==> config.mk <==
export PLATFORM = ihp-sg13g2
export DESIGN_NAME = serial_tx
export DESIGN_NICKNAME = d
export VERILOG_FILES = /design/src/rtl/serial_pkg.sv /design/src/rtl/serial_tx_piso_shreg.sv /design/src/rtl/serial_tx.sv
export SDC_FILE = /design/constraint.sdc
export NUM_CORES = 1
export LEC_CHECK = 0
export BUFFER_PORTS_ARGS = -buffer_cell sg13g2_buf_2
export CAP_MARGIN = 25
export CORE_AREA = 20 20 92 95
export DETAILED_ROUTE_END_ITERATION = 16
export DIE_AREA = 0 0 112 115
export PLACE_DENSITY_LB_ADDON = 0.15
export SLEW_MARGIN = 20
export SYNTH_ARGS = -nofsm -noshare
export SYNTH_HDL_FRONTEND = slang
export SYNTH_SLANG_ARGS = --single-unit
export TNS_END_PERCENT = 20
==> constraint.sdc <==
create_clock -name clk -period 1.83 [get_ports clk]
set_input_delay 0.0915 -clock clk [delete_from_list [all_inputs] [get_ports clk]]
set_output_delay 0.0915 -clock clk [all_outputs]
set_load 0.02 [all_outputs]
==> src/rtl/serial_pkg.sv <==
// Shared definitions for the serial transmitter: FSM encodings and parity modes.
package serial_pkg;

  typedef enum logic [1:0] {
    ST_IDLE  = 2'b00,
    ST_SHIFT = 2'b01,
    ST_PAR   = 2'b10,
    ST_DONE  = 2'b11
  } state_e;

  localparam int PAR_NONE = 0;
  localparam int PAR_EVEN = 1;

endpackage

==> src/rtl/serial_tx_piso_shreg.sv <==
// Parallel-in serial-out shift register; dout is the current head bit.
module piso_shreg #(
  parameter int WIDTH     = 8,
  parameter int MSB_FIRST = 1
) (
  input  logic             clk,
  input  logic             rst,
  input  logic             load,
  input  logic             shift,
  input  logic [WIDTH-1:0] din,
  output logic             dout
);

  logic [WIDTH-1:0] sreg_q, sreg_d;

  always_comb begin
    sreg_d = sreg_q;
    if (load) begin
      sreg_d = din;
    end else if (shift) begin
      if (MSB_FIRST != 0) sreg_d = {sreg_q[WIDTH-2:0], 1'b0};
      else                sreg_d = {1'b0, sreg_q[WIDTH-1:1]};
    end
  end

  always_ff @(posedge clk or posedge rst) begin
    if (rst) sreg_q <= '0;
    else     sreg_q <= sreg_d;
  end

  assign dout = (MSB_FIRST != 0) ? sreg_q[WIDTH-1] : sreg_q[0];

endmodule

==> src/rtl/serial_tx.sv <==
// Serial bit-stream transmitter: loads a word on start, shifts it out on x one
// bit per clock with optional even parity, then pulses done.
//
// state | meaning
// IDLE  | waiting for start, outputs low
// SHIFT | data bits on x, counter counts remaining bits
// PAR   | parity bit on x
// DONE  | one-cycle done pulse; start here begins the next frame
module serial_tx
  import serial_pkg::*;
#(
  parameter int WIDTH     = 8,
  parameter int MSB_FIRST = 1,
  parameter int PARITY    = PAR_NONE
) (
  input  logic             clk,
  input  logic             rst,
  input  logic             start,
  input  logic [WIDTH-1:0] data,
  output logic             x,
  output logic             x_valid,
  output logic             busy,
  output logic             done
);

  localparam int CW = $clog2(WIDTH);
  localparam logic [CW-1:0] CNT_INIT = CW'(WIDTH - 1);

  state_e          state_q, state_d;
  logic [CW-1:0]   cnt_q, cnt_d;
  logic            par_q, par_d;
  logic            x_q, x_d;
  logic            x_valid_q, x_valid_d;
  logic            busy_q, busy_d;
  logic            done_q, done_d;

  logic             load, shift, shreg_dout, data_head;
  logic [WIDTH-1:0] din_adv;

  // The head bit goes straight into x_q on the load edge, so the shift
  // register is loaded one position advanced; its dout is then the next bit.
  always_comb begin
    if (MSB_FIRST != 0) begin
      data_head = data[WIDTH-1];
      din_adv   = {data[WIDTH-2:0], 1'b0};
    end else begin
      data_head = data[0];
      din_adv   = {1'b0, data[WIDTH-1:1]};
    end
  end

  piso_shreg #(
    .WIDTH     (WIDTH),
    .MSB_FIRST (MSB_FIRST)
  ) u_shreg (
    .clk   (clk),
    .rst   (rst),
    .load  (load),
    .shift (shift),
    .din   (din_adv),
    .dout  (shreg_dout)
  );

  always_comb begin
    state_d   = state_q;
    cnt_d     = cnt_q;
    par_d     = par_q;
    load      = 1'b0;
    shift     = 1'b0;
    x_d       = 1'b0;
    x_valid_d = 1'b0;
    busy_d    = 1'b0;
    done_d    = 1'b0;

    case (state_q)
      ST_IDLE, ST_DONE: begin
        if (start) begin
          load      = 1'b1;
          state_d   = ST_SHIFT;
          cnt_d     = CNT_INIT;
          par_d     = ^data;
          x_d       = data_head;
          x_valid_d = 1'b1;
          busy_d    = 1'b1;
        end else begin
          state_d = ST_IDLE;
        end
      end
      ST_SHIFT: begin
        if (cnt_q != '0) begin
          shift     = 1'b1;
          cnt_d     = cnt_q - CW'(1);
          x_d       = shreg_dout;
          x_valid_d = 1'b1;
          busy_d    = 1'b1;
        end else if (PARITY == PAR_EVEN) begin
          state_d   = ST_PAR;
          x_d       = par_q;
          x_valid_d = 1'b1;
          busy_d    = 1'b1;
        end else begin
          state_d = ST_DONE;
          done_d  = 1'b1;
        end
      end
      ST_PAR: begin
        state_d = ST_DONE;
        done_d  = 1'b1;
      end
      default: state_d = ST_IDLE;
    endcase
  end

  always_ff @(posedge clk or posedge rst) begin
    if (rst) begin
      state_q   <= ST_IDLE;
      cnt_q     <= '0;
      par_q     <= 1'b0;
      x_q       <= 1'b0;
      x_valid_q <= 1'b0;
      busy_q    <= 1'b0;
      done_q    <= 1'b0;
    end else begin
      state_q   <= state_d;
      cnt_q     <= cnt_d;
      par_q     <= par_d;
      x_q       <= x_d;
      x_valid_q <= x_valid_d;
      busy_q    <= busy_d;
      done_q    <= done_d;
    end
  end

  assign x       = x_q;
  assign x_valid = x_valid_q;
  assign busy    = busy_q;
  assign done    = done_q;

endmodule

==> ihp-sg13g2_excerpts/config.mk <==
# From ihp-sg13g2/config.mk (excerpt)
# The design's config.mk overrides what is set with ?=.
export DONT_USE_CELLS += \
sg13g2_lgcp_1 \
sg13g2_sighold \
sg13g2_slgcp_1 \
sg13g2_dfrbp_2
export IO_PLACER_V ?= Metal2
export IO_PLACER_H ?= Metal3
export MIN_ROUTING_LAYER    ?= Metal2
export MAX_ROUTING_LAYER    ?= Metal5
==> ihp-sg13g2_excerpts/tech.lef <==
# From ihp-sg13g2/lef/sg13g2_tech.lef (excerpt)
LAYER Metal1
  TYPE ROUTING ;
  DIRECTION HORIZONTAL ;
  PITCH 0.42 ;
  WIDTH 0.16 ;
END Metal1
LAYER Metal2
  TYPE ROUTING ;
  DIRECTION VERTICAL ;
  PITCH 0.48 ;
  WIDTH 0.20 ;
END Metal2
LAYER Metal3
  TYPE ROUTING ;
  DIRECTION HORIZONTAL ;
  PITCH 0.42 ;
  WIDTH 0.20 ;
END Metal3
LAYER Metal4
  TYPE ROUTING ;
  DIRECTION VERTICAL ;
  PITCH 0.48 ;
  WIDTH 0.20 ;
END Metal4
LAYER Metal5
  TYPE ROUTING ;
  DIRECTION HORIZONTAL ;
  PITCH 0.42 ;
  WIDTH 0.20 ;
END Metal5
# From ihp-sg13g2/lef/sg13g2_stdcell.lef (excerpt)
SITE CoreSite
  CLASS CORE ;
  SIZE 0.48 BY 3.78 ;
END CoreSite
==> ihp-sg13g2_excerpts/setRC.tcl <==
# From ihp-sg13g2/setRC.tcl (excerpt)
# Resistance in kohm and capacitance in pF, per um of wire. Final timing uses extracted values instead.
set_layer_rc -layer Metal2 -resistance 2.53519E-03 -capacitance 1.69121E-04
set_layer_rc -layer Metal3 -resistance 1.54329E-03 -capacitance 1.82832E-04
set_layer_rc -layer Metal4 -resistance 6.31424E-04 -capacitance 1.66454E-04
set_layer_rc -layer Metal5 -resistance 6.84051E-04 -capacitance 8.57431E-05
set_wire_rc -signal -resistance 2.07259E-03 -capacitance 1.73072E-04
set_wire_rc -clock -resistance 2.48603E-03 -capacitance 1.44812E-04
==> ihp-sg13g2_excerpts/cells.lib <==
/* An excerpt, not the whole library; the values are those that the flow read. Cells: for some kinds
   of gate, the type with the most instances after synthesis (run 1). Some cells of the worst setup
   path after synthesis (run 1) are included. Delay tables are given for some arcs of that path, cut
   to the rows and columns near its slews and loads. Where several tables fit an arc's edges, the
   slowest sets its delay; tables that set no delay on this path are left out. Everything else is
   left out. */
/* ihp-sg13g2/lib/sg13g2_stdcell_typ_1p20V_25C.lib */
library (sg13g2_stdcell_typ_1p20V_25C) {
  delay_model : table_lookup;
  capacitive_load_unit (1,pf);
  leakage_power_unit : "1pW";
  time_unit : "1ns";
  voltage_unit : "1V";
  input_threshold_pct_fall : 50;
  input_threshold_pct_rise : 50;
  nom_temperature : 25;
  nom_voltage : 1.2;
  output_threshold_pct_fall : 50;
  output_threshold_pct_rise : 50;
  slew_lower_threshold_pct_fall : 20;
  slew_lower_threshold_pct_rise : 20;
  slew_upper_threshold_pct_fall : 80;
  slew_upper_threshold_pct_rise : 80;
  operating_conditions (sg13g2_stdcell_typ_1p20V_25C) {
    process : 1;
    temperature : 25;
    voltage : 1.2;
  }
  lu_table_template (TIMING_DELAY_7x7ds1) {
    variable_1 : input_net_transition;
    variable_2 : total_output_net_capacitance;
  }
  cell (sg13g2_a221oi_1) {
    area : 14.5152;
    pin (Y) {
      direction : "output";
      function : "!((A1*A2)+(B1*B2)+C1)";
      max_capacitance : 0.3;
      timing () {
        related_pin : "B1";
        timing_sense : negative_unate;
        timing_type : combinational;
        when : "(A1 * !A2 * B2 * !C1)";
        cell_rise (TIMING_DELAY_7x7ds1) {
          index_1 ("0.0186, 0.0966");
          index_2 ("0.001, 0.0234");
          values ( \
            "0.0954356, 0.296232", \
            "0.122105, 0.32595" \
          );
        }
      }
    }
    pin (A1) {
      direction : "input";
      capacitance : 0.00296655;
    }
    pin (A2) {
      direction : "input";
      capacitance : 0.00300247;
    }
    pin (B1) {
      direction : "input";
      capacitance : 0.00292453;
    }
    pin (B2) {
      direction : "input";
      capacitance : 0.00302059;
    }
    pin (C1) {
      direction : "input";
      capacitance : 0.0028559;
    }
  }
  cell (sg13g2_dfrbpq_1) {
    area : 48.9888;
    cell_leakage_power : 510.516;
    pin (Q) {
      direction : "output";
      function : "IQ";
      max_capacitance : 0.3;
      timing () {
        related_pin : "CLK";
        timing_sense : non_unate;
        timing_type : rising_edge;
        cell_rise (TIMING_DELAY_7x7ds1) {
          index_1 ("0.0186, 0.0966");
          index_2 ("0.0234, 0.039, 0.0648");
          values ( \
            "0.221556, 0.264872, 0.336742", \
            "0.259702, 0.303134, 0.374646" \
          );
        }
      }
    }
    pin (CLK) {
      direction : "input";
      capacitance : 0.00276968;
    }
    pin (D) {
      direction : "input";
      capacitance : 0.00141962;
    }
    pin (RESET_B) {
      direction : "input";
      capacitance : 0.00508666;
    }
    ff (IQ,IQN) {
      clear : "RESET_B'";
      clocked_on : "CLK";
      next_state : "D";
    }
  }
  cell (sg13g2_inv_1) {
    area : 5.4432;
    cell_leakage_power : 63.0032;
    pin (Y) {
      direction : "output";
      function : "!(A)";
      max_capacitance : 0.3;
    }
    pin (A) {
      direction : "input";
      capacitance : 0.00286745;
    }
  }
  cell (sg13g2_nor2_2) {
    area : 10.8864;
    pin (Y) {
      direction : "output";
      function : "!(A+B)";
      max_capacitance : 0.3;
      timing () {
        related_pin : "B";
        timing_sense : negative_unate;
        timing_type : combinational;
        cell_fall (TIMING_DELAY_7x7ds1) {
          index_1 ("0.0186, 0.0966, 0.174");
          index_2 ("0.001, 0.0234");
          values ( \
            "0.0197571, 0.0476104", \
            "0.0386333, 0.0870498", \
            "0.0485818, 0.112864" \
          );
        }
      }
    }
    pin (A) {
      direction : "input";
      capacitance : 0.00580332;
    }
    pin (B) {
      direction : "input";
      capacitance : 0.00560432;
    }
  }
  cell (sg13g2_nor2b_2) {
    area : 12.7008;
    pin (Y) {
      direction : "output";
      function : "!(A+!B_N)";
      max_capacitance : 0.6;
      timing () {
        related_pin : "B_N";
        timing_sense : positive_unate;
        timing_type : combinational;
        cell_rise (TIMING_DELAY_7x7ds1) {
          index_1 ("0.0186, 0.0966, 0.174");
          index_2 ("0.001, 0.0468");
          values ( \
            "0.0785573, 0.213982", \
            "0.116584, 0.252127", \
            "0.14183, 0.278166" \
          );
        }
      }
    }
    pin (A) {
      direction : "input";
      capacitance : 0.00567165;
    }
    pin (B_N) {
      direction : "input";
      capacitance : 0.00268047;
    }
  }
  cell (sg13g2_o21ai_1) {
    area : 9.072;
    cell_leakage_power : 126.64;
    pin (Y) {
      direction : "output";
      function : "!((A1+A2)*B1)";
      max_capacitance : 0.3;
    }
    pin (A1) {
      direction : "input";
      capacitance : 0.00337155;
    }
    pin (A2) {
      direction : "input";
      capacitance : 0.0033406;
    }
    pin (B1) {
      direction : "input";
      capacitance : 0.00320963;
    }
  }
}
Cells and area after synthesis (run 1), for the excerpt's cell types
{"cell": "dfrbpq_1", "count": 15, "area_um2": 734.8}
{"cell": "inv_1", "count": 12, "area_um2": 65.3}
{"cell": "o21ai_1", "count": 11, "area_um2": 99.8}
{"cell": "nor2b_2", "count": 2, "area_um2": 25.4}
{"cell": "a221oi_1", "count": 1, "area_um2": 14.5}
{"cell": "nor2_2", "count": 1, "area_um2": 10.9}
{"cell": "types not in the excerpt (14)", "count": 29, "area_um2": 279.2}
{"cell": "all cells", "count": 71, "area_um2": 1229.9}

Cell delays on the worst setup path before layout (run 1)
No wires, ideal clock.
{"block": "synth_launch", "path_kind": "register -> register", "launch_clk_at_ns": 0.0000}
{"cell": "dfrbpq_1", "arc": "CLK -> Q", "edges": "rise -> rise", "input_transition_ns": 0.0000, "fanout": 7, "load_cap_pF": 0.0235, "arc_delay_ns": 0.2126, "out_arrival_ns": 0.2126}
{"cell": "nor2b_2", "arc": "B_N -> Y", "edges": "rise -> rise", "input_transition_ns": 0.1034, "fanout": 4, "load_cap_pF": 0.0122, "arc_delay_ns": 0.1519, "out_arrival_ns": 0.3646}
{"cell": "nor2b_2", "arc": "B_N -> Y", "edges": "rise -> rise", "input_transition_ns": 0.0780, "fanout": 8, "load_cap_pF": 0.0278, "arc_delay_ns": 0.1870, "out_arrival_ns": 0.5515}
{"cell": "nor2_2", "arc": "B -> Y", "edges": "rise -> fall", "input_transition_ns": 0.1336, "fanout": 2, "load_cap_pF": 0.0085, "arc_delay_ns": 0.0622, "out_arrival_ns": 0.6137}
{"cell": "a221oi_1", "arc": "B1 -> Y", "edges": "fall -> rise", "input_transition_ns": 0.0418, "fanout": 1, "load_cap_pF": 0.0014, "arc_delay_ns": 0.1071, "out_arrival_ns": 0.7207}
{"block": "synth_capture", "arrival_ns": 0.7207, "t_required_ns": 1.6920, "setup_slack_ns": 0.9712}

==> out/results.txt, run 1 <==
Status -> finished, final reports clean
Clock skew -> 2.91 ps
Slew headroom -> 91.4%
Crit share post-route -> 56.9%
P&R area growth vs syn -> 16.1%
Setup Total Neg Slack -> 0 ps
Final Routed Wirelength -> 2060 um
CTS Buffer Depth -> 2
Most frequent cell after synthesis -> dfrbpq_1
Post-DR wirelength/cell -> 22.6 um
Commonest cells in the netlist -> 15 x dfrbpq_1, 12 x inv_1, 11 x o21ai_1
Tap cells -> 0
Drt drc -> 0
Overflow after GRT -> 0
Slew Limit Fails -> 0
CTS tree -> done
Dpl hpwl -> 1580 um
Nets -> 103
Setup WS pre-CTS -> 789 ps
Area post-placement -> 1350 um^2
Worst Path Max Fanout -> 7
Share of post-route cells with drive strength above 1 -> 25.3%
Ports -> 15
Rows -> 19
Vias in the first global route -> 557
Die W -> 112 um
PD cells -> 862 nW/um^2
Yosys warns -> 1
Setup repair bufs after CTS -> 0
Syn Inst Count -> 71
Max VDD drop -> 5.55 mV
Synth Area per Inst -> 17.3 um^2
PnR worst setup slack -> 789 ps
Worst skew pair latency -> 180 ps
H-Tree Level Count -> 2
Remaining antenna violation count -> 0
CTS Hold Bufs -> 0
RSZ-0062 raised after global routing -> false
Register area -> 735 um^2
Max-Cap Viols -> 0
Fin Hold WS -> 68.1 ps
Seq/Total Area, Yosys -> 59.7%
Routability cong. -> 0.479
Root buffer cell -> buf_4
Max-fanout violation count -> 0
Post-cts repair resize count -> 0
I/O Buffers -> 14
Synth Cell Area -> 1230 um^2
Synth top area share -> 59.7%
Post-synth cell types -> 20
Worst Hold Class -> in2reg
Sinks on Clock Net -> 15
Diode count -> 0
Num CTS Buffers -> 5
Synth area leader -> dfrbpq_1
#FFs+latches synth -> 15
Fmax -> 0.961 GHz
Worst setup path class -> reg2reg
Initial DRC Count -> 24
Pleak -> 235 nW
Pin count of the biggest net entering global routing -> 9
Final setup fails -> 0
Least-Margin Pin Slew -> 216 ps
Mean number of vias per cell -> 5.87
DRT Pass-1 Iters -> 4
Power Total -> 0.00123 W
Clock Pin Slew Worst Setup and Hold Paths -> 40 ps
Setup crit end kind -> flip-flop
Largest cells by area after synthesis -> dfrbpq_1 60%, o21ai_1 8.1%, a22oi_1 6.2%
Design Area, Final -> 1430 um^2
Die Y-Extent -> 115 um
WP data arrival -> 1100 ps
Predominant post-synthesis flop cell -> dfrbpq_1
Gr usage total -> 2.52%
Fillers -> 364
Syn_nets -> 82
Die area -> 12900 um^2
Multi-input logic area -> 401 um^2
Initial antenna violation count -> 0
Startpoint types -> flip-flop
Vias -> 534
Initial cell density of the core -> 23.9%
Min Tclk post-route -> 1040 ps
Final hold violations -> 0
Core area -> 5140 um^2
First-pass GRT wire length -> 3300 um
Critical path required time -> 1890 ps
[state kept, by name, indices dropped and copies added, names as in the netlist]
| signal | cells |
|---|---|
| state_q | 2 |
| busy | 1 |
| cnt_q | 3 |
| x | 1 |
| u_shreg.sreg_q | 7 |
| done | 1 |
[per-layer routing]
layer / track usage (%) / wire length [um] / up-vias
Metal1: - / - / 292
Metal4: 0 / 20 / 0
Metal2: 6.07 / 1080 / 236
Metal5: 0 / 0 / -
Metal3: 4.28 / 953 / 6
[cell families (layout without fill, tap and decap cells)]
group	count (synthesis)	after routing	share of synthesized area (%)
simple gates	17	17	12.4
xor+xnor	1	1	1.18
compound gates	23	23	19.0
buf+inv	15	35	7.67
flops	15	15	59.7
[area by class of cell]
| type | instances | area share, % |
|---|---|---|
| Sequential cell | 15 | 51.5 |
| Multi-Input combinational cell | 41 | 28.1 |
| Timing Repair Buffer | 16 | 9.91 |
| Clock buffer | 5 | 5.08 |
| Inverter | 13 | 5.08 |
| Clock inverter | 1 | 0.381 |
[through the flow]
stage	std cells	utilization, %
2_1_floorplan	71	-
3_3_place_gp	85	26.3
3_5_place_dp	85	26.3
4_1_cts	91	27.8
5_1_grt	91	27.8
6_report	91	27.8
[where the power goes]
group	switching, W	internal [W]	total (W)
Clock	0.0000743	0.000101	0.000176
Sequential	0.0000639	0.000653	0.000717
Combinational	0.000197	0.000141	0.000338
[worst max-delay path, stage by stage, from the launching register on]
cell	delay [ps]
dfrbpq_1	260
xnor2_1	130
and2_1	140
buf_1	160
nor2_2	80
inv_2	80
o21ai_1	70
[worst paths after layout]
| path | startpoint | end | cells after the start | slack, ps |
|---|---|---|---|---|
| max | state_q[1] | u_shreg.sreg_q[5] | 6 | 790 |
| min | data[0] | u_shreg.sreg_q[1] | 3 | 70 |
| max reg2reg | state_q[1] | u_shreg.sreg_q[5] | 6 | 790 |
| min reg2reg | u_shreg.sreg_q[1] | u_shreg.sreg_q[1] | 2 | 300 |
| max in group asynchronous | rst | busy | 3 | 1260 |
| min in group asynchronous | rst | cnt_q[1] | 2 | 290 |
[layout by cell type (no fill, tap or decap)]
| cell | instances |
|---|---|
| inv_2 | 1 |
| buf_4 | 5 |
| and2_1 | 1 |
| nand2_1 | 6 |
| a21o_1 | 2 |
| a21oi_1 | 2 |
| buf_1 | 2 |
| a22oi_1 | 7 |
| o21ai_1 | 11 |
| nor3_1 | 2 |
| a221oi_1 | 1 |
| nor4_1 | 1 |
| inv_1 | 13 |
| nor2b_2 | 2 |
| nor2_2 | 1 |
| nor2b_1 | 2 |
| buf_2 | 14 |
| dfrbpq_1 | 15 |
| nor2_1 | 1 |
| xnor2_1 | 1 |
| nand2b_1 | 1 |
(Power assumes the default switching activity.)
==> run 2, diff against run 1 <==
==> constraint.sdc (replaced) <==
create_clock -name clk -period 1.08 [get_ports clk]
set_input_delay 0.054 -clock clk [delete_from_list [all_inputs] [get_ports clk]]
set_output_delay 0.054 -clock clk [all_outputs]
set_load 0.02 [all_outputs]
==> out/results.txt, run 2 (synthesis results as in run 1) <==
Crit share post-route -> 91.4%
Slew headroom -> 90.4%
Status -> finished, final reports clean
Clock skew -> 2.76 ps
H-Tree Level Count -> 2
Placed Cells -> 86
P&R area growth vs syn -> 18.0%
Min Tclk post-route -> 987 ps
Vias -> 533
Setup slack, reg-to-reg -> 90 ps
CTS tree -> done
CTS Hold Bufs -> 0
Worst Hold Class -> in2reg
Max FFs per register -> 7
First-pass GRT wire length -> 3510 um
Diode count -> 0
Root buffer cell -> buf_4
Critical path required time -> 1130 ps
I/O Buffers -> 14
Remaining antenna violation count -> 0
Routability cong. -> 0.481
Mean number of vias per cell -> 5.79
Commonest non-fill, non-tap cell in the layout -> dfrbpq_1
RSZ-0062 raised after global routing -> false
Leading registers by flop count -> u_shreg.sreg_q: 7 flops, cnt_q: 3 flops, state_q: 2 flops
Die area -> 12900 um^2
R2R depth -> 5
Setup repair bufs after CTS -> 0
Final setup fails -> 0
Worst Path Max Fanout -> 7
Overflow after GRT -> 0
Final hold violations -> 0
Max VDD drop -> 7.04 mV
Worst flop-to-flop path startpoint -> state_q[1]
Max-fanout violation count -> 0
Slew Limit Fails -> 0
Vias in the first global route -> 593
Crit Reg-Reg Endpoint -> u_shreg.sreg_q[3]
DRT Pass-1 Iters -> 3
Core area -> 5140 um^2
WP data arrival -> 1040 ps
Most frequent cells in the layout -> 15 x dfrbpq_1, 14 x buf_2, 13 x inv_1, 11 x o21ai_1, 7 x a22oi_1
Fin cells -> 92
Num CTS Buffers -> 5
Fmax -> 1.01 GHz
Nets -> 104
Worst setup path class -> reg2reg
Share of post-route cells with drive strength above 1 -> 26.1%
Setup crit end kind -> flip-flop
Startpoint types -> flip-flop
Post-cts repair resize count -> 0
Initial cell density of the core -> 23.9%
Setup Total Neg Slack -> 0 ps
Pleak -> 234 nW
Final Routed Wirelength -> 2150 um
Setup crit start -> state_q[1]
Ports -> 15
Least-Margin Pin Slew -> 241 ps
Largest Register -> u_shreg.sreg_q
Drt drc -> 0
Die Y-Extent -> 115 um
Initial DRC Count -> 37
Fillers -> 363
Pin count of the biggest net entering global routing -> 9
Rows -> 19
PD cells -> 1460 nW/um^2
Worst skew pair latency -> 180 ps
Sinks on Clock Net -> 15
CTS Buffer Depth -> 2
Dpl hpwl -> 1640 um
Critical Path End -> u_shreg.sreg_q[3]
Gr usage total -> 2.67%
Die W -> 112 um
Clock Pin Slew Worst Setup and Hold Paths -> 40 ps
Tap cells -> 0
Initial antenna violation count -> 0
Post-DR wirelength/cell -> 23.4 um
Max-Cap Viols -> 0
## run 2: cell count changes in the layout (fill, tap and decap cells not counted), sizes merged
| cell | previous run | this run |
|---|---|---|
| buf | 21 | 22 |
## run 2: cell type report
class	count	area (um^2)	share of cell area (%)
inverter	13	72.6	5.00
timing repair buffer	17	165	11.4
clock buffer	5	72.6	5.00
multi-input combinational	41	401	27.6
clock inverter	1	5.44	0.375
sequential	15	735	50.6
## run 2: layer usage
metal	GRT usage [%]	up-vias	wire (um)
Metal5	0	-	0
Metal4	0	0	0
Metal3	4.00	0	966
Metal2	7.17	239	1190
Metal1	-	294	-
## run 2: per-stage QoR
| stage | total power (W) | utilization [%] | worst slack, ps | area, um^2 | hold WS (ps) |
|---|---|---|---|---|---|
| 3_3_place_gp | 0.00182 | 26.7 | 131 | 1370 | 227 |
| 4_1_cts | 0.00213 | 28.3 | 97.4 | 1450 | 39.9 |
| 3_5_place_dp | 0.00182 | 26.7 | 110 | 1370 | 232 |
| 5_1_grt | 0.00225 | 28.3 | 11.6 | 1450 | 35.9 |
| 2_1_floorplan | 0.00164 | - | 221 | 1230 | 150 |
| 6_report | 0.00211 | 28.3 | 93.4 | 1450 | 43.6 |
## run 2: power by group
group          internal (W)  switching [W]
Combinational      0.000247       0.000354
Sequential          0.00111       0.000104
Clock              0.000172       0.000130
Total               0.00153       0.000587
## run 2: how the worst min path moves through the flow
| stage | to | slack [ps] | from | cells past startpoint |
|---|---|---|---|---|
| floorplan | u_shreg.sreg_q[1] | 150 | data[0] | 2 |
| global placement | u_shreg.sreg_q[1] | 230 | data[0] | 3 |
| detailed placement | u_shreg.sreg_q[1] | 230 | data[0] | 3 |
| CTS | u_shreg.sreg_q[1] | 40 | data[0] | 3 |
| global route | u_shreg.sreg_q[1] | 40 | data[0] | 3 |
| finish | u_shreg.sreg_q[1] | 40 | data[0] | 3 |
## run 2: worst max-delay path: stages (launching register included)
cell	delay, ps
dfrbpq_1	260
xnor2_1	140
and2_1	210
buf_1	130
a22oi_1	80
o21ai_1	50
